===== src/rtl/mccoy_acc_core.sv =====
// Accumulator execution core: one 3-bit-opcode instruction per enabled clock against
// a registered accumulator and a 2**OPND_W entry register file, with status flags.
module mccoy_acc_core #(
  parameter int unsigned DATA_W   = 6,
  parameter int unsigned OPND_W   = 3,
  parameter int unsigned SATURATE = 0
) (
  input  logic              clk,
  input  logic              reset,
  input  logic              en,
  input  logic [OPND_W+2:0] instr,
  output logic [DATA_W-1:0] acc,
  output logic              zero,
  output logic              neg,
  output logic              ovf
);

  localparam int unsigned NRegs = 2 ** OPND_W;
  localparam logic [DATA_W-1:0] MaxPos = {1'b0, {(DATA_W - 1){1'b1}}};
  localparam logic [DATA_W-1:0] MinNeg = {1'b1, {(DATA_W - 1){1'b0}}};

  typedef enum logic [2:0] {
    OpLi  = 3'd0,
    OpLsh = 3'd1,
    OpLr  = 3'd2,
    OpAdd = 3'd3,
    OpSub = 3'd4,
    OpNot = 3'd5,
    OpSr  = 3'd6,
    OpSra = 3'd7
  } op_e;

  logic [DATA_W-1:0] acc_q, acc_d;
  logic              zero_q, zero_d;
  logic              neg_q, neg_d;
  logic              ovf_q, ovf_d;
  logic [DATA_W-1:0] regs_q [NRegs];
  logic [DATA_W-1:0] regs_d [NRegs];

  op_e                      op;
  logic [OPND_W-1:0]        operand;
  logic [DATA_W-1:0]        rd_val;
  logic [DATA_W:0]          a_ext, b_ext, sum;
  logic                     arith_ovf;
  logic [DATA_W-1:0]        arith_res;
  logic signed [DATA_W-1:0] acc_s;
  logic [DATA_W-1:0]        sra_res;
  logic [DATA_W-1:0]        imm_ext;

  assign op      = op_e'(instr[2:0]);
  assign operand = instr[OPND_W+2:3];
  assign rd_val  = regs_q[operand];
  assign imm_ext = {{(DATA_W - OPND_W){operand[OPND_W-1]}}, operand};

  // Sign-extend by one bit so overflow is judged on the exact result.
  always_comb begin
    a_ext     = {acc_q[DATA_W-1], acc_q};
    b_ext     = {rd_val[DATA_W-1], rd_val};
    sum       = (op == OpSub) ? (a_ext - b_ext) : (a_ext + b_ext);
    arith_ovf = sum[DATA_W] ^ sum[DATA_W-1];
    if ((SATURATE != 0) && arith_ovf) begin
      arith_res = sum[DATA_W] ? MinNeg : MaxPos;
    end else begin
      arith_res = sum[DATA_W-1:0];
    end
  end

  always_comb begin
    acc_s = acc_q;
    if (32'(operand) >= DATA_W) begin
      sra_res = {DATA_W{acc_q[DATA_W-1]}};
    end else begin
      sra_res = acc_s >>> operand;
    end
  end

  always_comb begin
    acc_d  = acc_q;
    ovf_d  = ovf_q;
    regs_d = regs_q;
    if (en) begin
      ovf_d = 1'b0;
      unique case (op)
        OpLi:  acc_d = imm_ext;
        OpLsh: acc_d = {acc_q[DATA_W-1-OPND_W:0], operand};
        OpLr:  acc_d = rd_val;
        OpAdd, OpSub: begin
          acc_d = arith_res;
          ovf_d = arith_ovf;
        end
        OpNot: acc_d = ~acc_q;
        OpSr:  regs_d[operand] = acc_q;
        OpSra: acc_d = sra_res;
        default: acc_d = acc_q;
      endcase
    end
    zero_d = (acc_d == '0);
    neg_d  = acc_d[DATA_W-1];
  end

  always_ff @(posedge clk or posedge reset) begin
    if (reset) begin
      acc_q  <= '0;
      zero_q <= 1'b1;
      neg_q  <= 1'b0;
      ovf_q  <= 1'b0;
      for (int i = 0; i < int'(NRegs); i++) begin
        regs_q[i] <= '0;
      end
    end else begin
      acc_q  <= acc_d;
      zero_q <= zero_d;
      neg_q  <= neg_d;
      ovf_q  <= ovf_d;
      for (int i = 0; i < int'(NRegs); i++) begin
        regs_q[i] <= regs_d[i];
      end
    end
  end

  assign acc  = acc_q;
  assign zero = zero_q;
  assign neg  = neg_q;
  assign ovf  = ovf_q;

endmodule


===== config.mk =====
export PLATFORM = asap7
export DESIGN_NAME = mccoy_acc_core
export DESIGN_NICKNAME = d
export VERILOG_FILES = /design/src/rtl/mccoy_acc_core.sv
export SDC_FILE = /design/constraint.sdc
export NUM_CORES = 1
export LEC_CHECK = 0
export BUFFER_PORTS_ARGS = -buffer_cell BUFx4_ASAP7_75t_R
export CAP_MARGIN = 20
export CORE_UTILIZATION = 57
export CORNER = WC
export CTS_CLUSTER_DIAMETER = 8
export DETAILED_ROUTE_END_ITERATION = 10
export HOLD_SLACK_MARGIN = 12.0
export PLACE_DENSITY = 0.85
export SETUP_SLACK_MARGIN = 20.0
export SKIP_CTS_REPAIR_TIMING = 1
export SLEW_MARGIN = 0
export SYNTH_ARGS = -nofsm -noshare
export SYNTH_HDL_FRONTEND = slang
export SYNTH_SLANG_ARGS = --single-unit
export TNS_END_PERCENT = 100

===== constraint.sdc =====
# times in ps, capacitances in fF
create_clock -name clk -period 810 [get_ports clk]
set_clock_uncertainty 20 [all_clocks]
set_input_delay 40.5 -clock clk [delete_from_list [all_inputs] [get_ports clk]]
set_output_delay 40.5 -clock clk [all_outputs]
set_load 0.5 [all_outputs]

==> reports/results.txt, run 1 <==
status = finished, final reports clean
I/O pin count = 18
final worst slack = 25.5 ps
vias = 4663
Routed WL = 1280 um
max-cap violations = 0
antenna diode count = 0
Synth top cells by count = 79 x NAND2x1, 59 x OA21x2, 56 x DFFASRHQNx1, 43 x INVx1, 31 x OA211x2
Hold WC Path Type = in2async
drt drc = 0
fin util = 0.658
Leak Pwr = 0.628 uW
Fillers = 532
RePlAce Congestion = 0.645
crit path max fanout = 4
FF-to-FF path depth = 15
area delta synth->final = 12.2%
clk root buf = BUFx2
proportion of synthesized flip-flops having asynchronous set or reset = 1.00
initial DRC count = 131
final hold slack = 9.76 ps
cell count after synthesis = 454
worst-case clock buffer depth = 2
Total GRT Usage = 0.103
total number of placement rows = 37
Pwr Density = 3320 nW/um2
number of H-tree levels = 2
cell count after placement = 589
top post-synthesis cells by area = DFFASRHQNx1 36%, NAND2x1 12%, OA21x2 10%
Mean Syn Cell Area = 0.132 um2
R2R Path Start = regs_q[12]
relative slew slack = 0.286
crit end category = flop
worst slew pin tran = 228 ps
crit path DAT = 830 ps
Starting Density = 0.586
clock latency on the worst-skew pair = 91 ps
sequential fraction of the synthesis area = 0.355
Peak VDD IR = 1.34 mV
Final ANT Viol Nets = 0
Num Clock Sinks = 56
RSZ-0062 raised after global routing = true
TNS Setup = 0 ps
#FFs+latches synth = 56
# port buffers = 17
overall die area = 150 um2
Pre-antenna DRT Iters = 4
post-place setup slack = 6.71 ps
Fin. Hold Viols = 0
count leader, synth = NAND2x1
fraction of layout cells with a size suffix above 1 = 0.380
Ys Warns = 1
# setup viols final = 0
Die W = 12.2 um
Crit Path Class = reg2reg
Max Transition Viols Final = 0
global route overflow = 0
top-area cell type share of the netlist area = 0.355
largest net degree at the start of global routing = 35
average wire per standard cell = 2.09 um
CTS tree = done
Tcrit/Tclk final = 0.969
CP Launch Point = regs_q[12]
CTS clk-pin slew, worst paths = 82 ps
WP data required = 856 ps
Main synth FF type = DFFASRHQNx1
die height = 12.2 um
Core Region = 102 um2
CTS Buf Count = 5
Post-DP HPWL = 922 um
Peak Freq = 1.27 GHz
Critical Path Start Type = flop
Yosys top cell by area = DFFASRHQNx1
minimum clock period = 785 ps
Mapped Area = 59.8 um2
first-pass GRT wire length = 2020 um
vias per cell = 7.63
unique cell type count in the Yosys netlist = 44
vias in the first global route = 4078
nets@finish = 546
fin cells = 611
==> power breakdown <==
part	switching [uW]	leakage, uW	internal (uW)
logic	50.1	0.469	55.0
clock network	20.6	0.0118	10.9
registers	10.9	0.147	74.7
total	81.7	0.628	141
==> metal layers <==
| layer | vias up | routed length [um] | GRT usage |
|---|---|---|---|
| M4 | 30 | 155 | 0.0147 |
| M5 | 0 | 24 | 0.0144 |
| M6 | 0 | 0 | 0 |
| M1 | 1673 | - | - |
| M3 | 384 | 647 | 0.216 |
| M7 | - | 0 | 0 |
| M2 | 2576 | 447 | 0.255 |
==> path summary, 6_finish.rpt <==
| check | to | slack [ps] |
|---|---|---|
| setup / recovery | ovf | 25 |
| hold / removal | regs_q[35] | 10 |
| setup reg to reg | ovf | 25 |
| hold reg to reg | ovf | 80 |
| max in group asynchronous | regs_q[23] | 569 |
| min in group clk | ovf | 18 |
==> through the flow <==
| stage | instance area (um2) | power, uW |
|---|---|---|
| after global routing | 67.1 | 230 |
| after floorplan | 62.2 | 172 |
| after global placement | 65.1 | 188 |
| final | 67.1 | 223 |
| after CTS | 66.0 | 220 |
| after detailed placement | 65.1 | 189 |
==> critical path, cell delays in order (launching register included) <==
cell and delay (ps):
DFFASRHQNx1 116, NAND2x1 28, OA211x2 42, OR3x1 37, AND3x2 52, XNOR2x2 60, FAx1 60, INVx1 39
AO221x1 51, OA21x2 27, AND3x1 26, MAJx2 47, AO21x1 34, AO22x1 41, XOR2x2 50, AO22x2 30
==> registers in the layout, indices dropped and copies added (netlist names) <==
register  flops
ovf           1
regs_q       48
zero          1
acc           6
==> kinds of logic after synthesis <==
| logic type | Yosys count | synth area share |
|---|---|---|
| and+or+nand+nor | 155 | 0.235 |
| DFF | 56 | 0.355 |
| adders and majority gates | 2 | 0.00561 |
| other | 1 | 0.000732 |
| AOI/OAI and AO/OA | 157 | 0.302 |
| xor gates and xnor gates | 11 | 0.0298 |
| buffers and inverters | 72 | 0.0717 |
==> layout by cell type, fill, tap and decap left out, drive strengths merged <==
cell type and n:
OR4 6, AO21 22, AOI21 7, OR3 20
AO31 1, AO222 1, CKINVDC 1, AOI22 4
OA22 3, OA31 1, OR2 12, AO211 2
AND5 1, AND3 9, INV 44, NAND2 79
AOI211 4, AO221 5, OAI22 1, OA21 59
OA33 1, AND2 19, TIEHI 56, NAND3 2
FA 1, AO32 3, AO22 6, NOR2 6
MAJ 1, BUF 55, XOR2 4, XNOR2 7
OAI21 6, AND4 1, OA211 31, DFFASRHQN 56
==> cell type report <==
cell class	count	area [um2]	area share
multi-input combinational	325	34.2	0.510
tie	56	2.45	0.0365
tap	74	2.16	0.0322
sequential	56	21.2	0.316
clock buffer	7	0.642	0.00956
clock inverter	1	0.321	0.00478
timing repair buffer	48	4.10	0.0611
inverter	44	1.95	0.0291
Note: power is estimated with default switching activity, not from simulation.
==> run 2: changes to the inputs <==
--- a/config.mk
+++ b/config.mk
@@ -12,7 +12,7 @@
 export CTS_CLUSTER_DIAMETER = 8
 export DETAILED_ROUTE_END_ITERATION = 10
 export HOLD_SLACK_MARGIN = 12.0
-export PLACE_DENSITY = 0.85
+export PLACE_DENSITY = 0.84
 export SETUP_SLACK_MARGIN = 20.0
 export SKIP_CTS_REPAIR_TIMING = 1
 export SLEW_MARGIN = 0
==> reports/results.txt, run 2 (same netlist as run 1, synthesis figures left out) <==
clock latency on the worst-skew pair = 99 ps (+8 ps)
Fillers = 511 (-3.9%)
crit path DAT = 835 ps (+5 ps)
first-pass GRT wire length = 2010 um (-0.55%)
relative slew slack = 0.313 (+0.0270)
largest net degree at the start of global routing = 34 (-2.9%)
# setup viols final = 0 (unchanged)
area delta synth->final = 12.3% (about the same)
R2R Path Start = regs_q[24]
global route overflow = 0 (unchanged)
Final ANT Viol Nets = 0 (unchanged)
final worst slack = 30.1 ps (+4.60 ps)
nets@finish = 549 (+0.55%)
hold wc startpoint = instr[5]
worst reg2reg endpoint = ovf
Worst Hold Path EP = regs_q[30]
TNS Setup = 0 ps (unchanged)
status = finished, final reports clean
Pre-antenna DRT Iters = 4 (unchanged)
Post-DP HPWL = 906 um (-1.7%)
average wire per standard cell = 2.06 um (-1.1%)
vias = 4591 (-1.5%)
Peak VDD IR = 1.33 mV (-0.46%)
WP buf/inv = 1 (unchanged)
CTS tree = done
WP data required = 865 ps (+9 ps)
hold path cells = 4
crit path max fanout = 3 (-1)
M3 usage = 0.213 (-0.00286)
Starting Density = 0.586 (unchanged)
antenna diode count = 0 (unchanged)
drt drc = 0 (unchanged)
fraction of layout cells with a size suffix above 1 = 0.383 (+0.00345)
clk root buf = BUFx2
total number of placement rows = 37 (unchanged)
fin util = 0.659 (about the same)
final hold slack = 18.0 ps (+8.28 ps)
overall die area = 150 um2 (unchanged)
Routed WL = 1270 um (-0.63%)
M4 Resource Use GR = 0.0190 (+0.00428)
Core Region = 102 um2 (unchanged)
I/O pin count = 18 (unchanged)
most common cell after layout, fill and taps aside = NAND2x1
max-cap violations = 0 (unchanged)
Largest Register = regs_q
RePlAce Congestion = 0.611 (-5.3%)
global routing M2 resource utilization = 0.255 (about the same)
CTS Buf Count = 5 (unchanged)
# port buffers = 17 (unchanged)
critical path, cell by cell = NAND2x1, OA211x2, OR3x1, AND3x2, XNOR2x2, FAx1, INVx1, AO221x1, OA21x2, AND3x1, MAJx2, AO21x1, AO22x1, XOR2x2, AO22x2
number of H-tree levels = 2 (unchanged)
grt peak-use layer = M2
Leak Pwr = 0.629 uW (+0.13%)
CTS clk-pin slew, worst paths = 93 ps (+11 ps)
Hold WC Path Type = in2reg
Die W = 12.2 um (unchanged)
worst-case clock buffer depth = 2 (unchanged)
vias per cell = 7.48 (-2.0%)
post-place setup slack = 16.1 ps (+9.41 ps)
RSZ-0062 raised after global routing = false
worst slew pin tran = 220 ps (-8.64 ps)
die height = 12.2 um (unchanged)
Fin. Hold Viols = 0 (unchanged)
minimum clock period = 780 ps (-4.60 ps)
reg-to-reg slack, setup = 30 ps (+5 ps)
FF-to-FF path depth = 15 (unchanged)
Num Clock Sinks = 56 (unchanged)
most frequent cells in the layout = 79 x NAND2x1, 59 x OA21x2, 56 x DFFASRHQNx1, 56 x TIEHIx1, 42 x INVx1
vias in the first global route = 3993 (-2.1%)
max FFs per register = 48 (unchanged)
Tcrit/Tclk final = 0.963 (-0.00568)
crit end category = flop
crit-path max cell delay = 124 ps (+8 ps)
Max Transition Viols Final = 0 (unchanged)
Worst path top cell family by delay = compound AO/OA/AOI/OAI gates
Peak Freq = 1.28 GHz (+0.59%)
Crit Path Class = reg2reg
Crit-path slowest cell = DFFASRHQNx1
initial DRC count = 109 (-17%)
Critical Path Start Type = flop
Total GRT Usage = 0.104 (+0.000883)
Pwr Density = 3310 nW/um2 (-0.28%)
==> run 2: changes by cell type in the layout (fill, tap and decap cells not counted) <==
cell,previous run,this run
CKINVDCx8,0,1
BUFx10,1,0
BUFx2,34,39
INVx5,0,1
BUFx6f,1,0
CKINVDCx5p33,1,0
INVx6,0,1
BUFx3,2,0
==> run 2: cell type report <==
cell class / instances / area [um2] / area share
Clock inverter: 3 / 0.539 / 0.00803
Multi-Input combinational cell: 325 / 34.2 / 0.510
Inverter: 44 / 1.95 / 0.0291
Sequential cell: 56 / 21.2 / 0.316
Tap cell: 74 / 2.16 / 0.0321
Tie cell: 56 / 2.45 / 0.0365
Timing Repair Buffer: 51 / 4.21 / 0.0628
Clock buffer: 5 / 0.365 / 0.00543
==> run 2: power by group <==
group          internal (uW)  switching (uW)  leakage, uW  total [uW]
Sequential              74.8            11.9        0.147        86.9
Combinational           54.8            48.8        0.470         104
Clock                   7.95            23.6       0.0114        31.6
Total                    138            84.3        0.629         222
==> run 2: how the worst max path moves through the flow <==
| stage | start | endpoint | slack [ps] | cells after the start |
|---|---|---|---|---|
| 6_report | regs_q[24] | ovf | 30 | 15 |
| 5_1_grt | regs_q[24] | ovf | 18 | 15 |
| 4_1_cts | regs_q[24] | ovf | 22 | 15 |
| 3_5_place_dp | instr[4] | ovf | 16 | 16 |
| 3_3_place_gp | instr[4] | ovf | 21 | 16 |
| 2_1_floorplan | regs_q[24] | ovf | 59 | 15 |
==> run 2: stage by stage <==
stage | area [um2] | total power, uW | cells
2_1_floorplan | 62.2 | 172 | 509
3_3_place_gp | 65.1 | 188 | 591
3_5_place_dp | 65.1 | 189 | 591
4_1_cts | 66.0 | 220 | 599
5_1_grt | 67.1 | 230 | 614
6_report | 67.1 | 222 | 614
==> run 2: per-layer routing <==
layer	wire length, um	part of all wire
M7	0	0
M6	0	0
M5	21	0.017
M4	169	0.13
M3	636	0.50
M2	441	0.35
==> run 2: tightest hold or removal path: cells and delay by family <==
kind,cells,cell delay (ps)
and+or+nand+nor,2,67
buffers and inverters,1,41
AOI/OAI and AO/OA,1,25
==> run 3: changes to the inputs <==
--- a/config.mk
+++ b/config.mk
@@ -13,6 +13,7 @@
 export DETAILED_ROUTE_END_ITERATION = 10
 export HOLD_SLACK_MARGIN = 12.0
 export PLACE_DENSITY = 0.84
+export REMOVE_ABC_BUFFERS = 1
 export SETUP_SLACK_MARGIN = 20.0
 export SKIP_CTS_REPAIR_TIMING = 1
 export SLEW_MARGIN = 0
==> reports/results.txt, run 3 (same netlist as run 1, synthesis figures left out) <==
worst reg2reg endpoint = ovf
post-route M2 wirelength = 443 um (+0.45%)
Fillers = 548 (+7.2%)
Critical Path Start Type = flop
vias = 4536 (-1.2%)
FF+latch area = 21.2 um2 (unchanged)
crit end category = flop
crit path max fanout = 3 (unchanged)
initial DRC count = 153 (+40%)
area delta synth->final = 11.8%
M3 WL = 633 um (-0.47%)
Max Transition Viols Final = 0 (unchanged)
RSZ-0062 raised after global routing = true
Total GRT Usage = 0.104 (about the same)
status = finished, final reports clean
Crit-path slowest cell = DFFASRHQNx1
Post-DP HPWL = 906 um (about the same)
area of the multi-input gates = 34.2 um2 (about the same)
Worst path top cell family by delay = compound AO/OA/AOI/OAI gates
Peak VDD IR = 1.33 mV (-0.16%)
Core Region = 102 um2 (unchanged)
Die W = 12.2 um (unchanged)
crit path to = ovf
Peak Freq = 1.29 GHz (+0.84%)
# port buffers = 17 (unchanged)
WL M4 = 145 um (-14%)
largest net degree at the start of global routing = 41 (+21%)
clock latency on the worst-skew pair = 92 ps (-7 ps)
CTS clk-pin slew, worst paths = 78 ps (-14 ps)
drt drc = 0 (unchanged)
vias in the first global route = 3870 (-3.1%)
worst slew pin tran = 195 ps (-24.5 ps)
worst-case clock buffer depth = 2 (unchanged)
max FFs per register = 48 (unchanged)
CTS Buf Count = 5 (unchanged)
R2R Path Start = regs_q[0]
CTS tree = done
WP buf/inv = 1 (unchanged)
clk root buf = BUFx2
most common cell after layout, fill and taps aside = NAND2x1
Leak Pwr = 0.624 uW (-0.75%)
WP data required = 857 ps (-8 ps)
Crit Path Class = reg2reg
overall die area = 150 um2 (unchanged)
critical path, cell by cell = NAND2x1, OA211x2, OR3x1, AND3x1, XNOR2x2, FAx1, INVx1, AO221x1, OA21x2, AND3x1, MAJx2, AO21x1, AO22x1, XOR2x2, AO22x2
total number of placement rows = 37 (unchanged)
max-cap violations = 0 (unchanged)
die height = 12.2 um (unchanged)
nets@finish = 544 (-0.91%)
Hold WC Path Type = in2async
crit path DAT = 820 ps (-15 ps)
CP Launch Point = regs_q[0]
relative slew slack = 0.390 (+0.0765)
Fin. Hold Viols = 0 (unchanged)
crit-path max cell delay = 115 ps (-8 ps)
Final ANT Viol Nets = 0 (unchanged)
Num Clock Sinks = 56 (unchanged)
overall power = 221 uW (-0.53%)
first-pass GRT wire length = 2000 um (-0.55%)
Tcrit/Tclk final = 0.955 (-0.00804)
TNS Setup = 0 ps (unchanged)
RePlAce Congestion = 0.615 (+0.72%)
I/O pin count = 18 (unchanged)
global route overflow = 0 (unchanged)
Starting Density = 0.586 (unchanged)
most frequent cells in the layout = 79 x NAND2x1, 59 x OA21x2, 56 x DFFASRHQNx1, 56 x TIEHIx1, 42 x INVx1
Pwr Density = 3310 nW/um2 (about the same)
# setup viols final = 0 (unchanged)
average wire per standard cell = 2.06 um (-0.29%)
Largest Register = regs_q
Routed WL = 1250 um (-1.1%)
number of H-tree levels = 2 (unchanged)
Pre-antenna DRT Iters = 4 (unchanged)
CP Depth = 15 (unchanged)
reg-to-reg slack, setup = 37 ps (+7 ps)
vias per cell = 7.45 (-0.39%)
fraction of layout cells with a size suffix above 1 = 0.376 (-0.00763)
minimum clock period = 773 ps (-6.51 ps)
FF-to-FF path depth = 15 (unchanged)
cell seen most often among critical-path stages = AND3x1
antenna diode count = 0 (unchanged)
==> run 3: cell count changes in the layout (fill, tap and decap cells not counted), sizes merged <==
cell	before	now
BUF	56	53
INV	46	44
==> run 3: layout make-up <==
cell class	count	share of cell area
inverter	44	0.0294
clock inverter	1	0.00480
clock buffer	7	0.00960
multi-input combinational	325	0.512
timing repair buffer	46	0.0578
tap	74	0.0323
tie	56	0.0366
sequential	56	0.318
==> run 3: worst min-delay path by stage <==
stage / to / cells past startpoint
3_5_place_dp: regs_q[24] / 1
2_1_floorplan: acc[1] / 2
5_1_grt: regs_q[30] / 4
6_report: regs_q[2] / 4
3_3_place_gp: regs_q[24] / 1
4_1_cts: regs_q[1] / 2
==> run 3: worst reg2reg max path, stage by stage, from the launching register on <==
cell and delay (ps):
DFFASRHQNx1 115, NAND2x1 28, OA211x2 43, OR3x1 29, AND3x1 49, XNOR2x2 63
FAx1 53, INVx1 37, AO221x1 52, OA21x2 27, AND3x1 27, MAJx2 48
AO21x1 34, AO22x1 41, XOR2x2 50, AO22x2 30
==> run 3: power by group <==
group          switching (uW)  total, uW  internal, uW
clock network            20.1       31.0          10.9
logic                    48.7        103          54.2
registers                12.1       87.0          74.7
total                    80.9        221           140
==> run 3: metrics by stage <==
step                 util  setup slack (ps)  instance area [um2]  hold WS [ps]  std cells
floorplan               -              55.8                 59.8          32.6        481
global placement    0.638              20.8                 65.1          67.4        590
detailed placement  0.638              10.7                 65.1          68.1        590
CTS                 0.648              22.5                 66.0         -30.0        598
global route        0.656              15.4                 66.8          17.3        609
finish              0.656              36.6                 66.8          20.8        609
==> run 3: routing by layer <==
metal,part of all wire,track usage
M6,0,0
M4,0.12,0.0144
M7,0,0
M3,0.51,0.210
M2,0.35,0.261
M5,0.024,0.0210
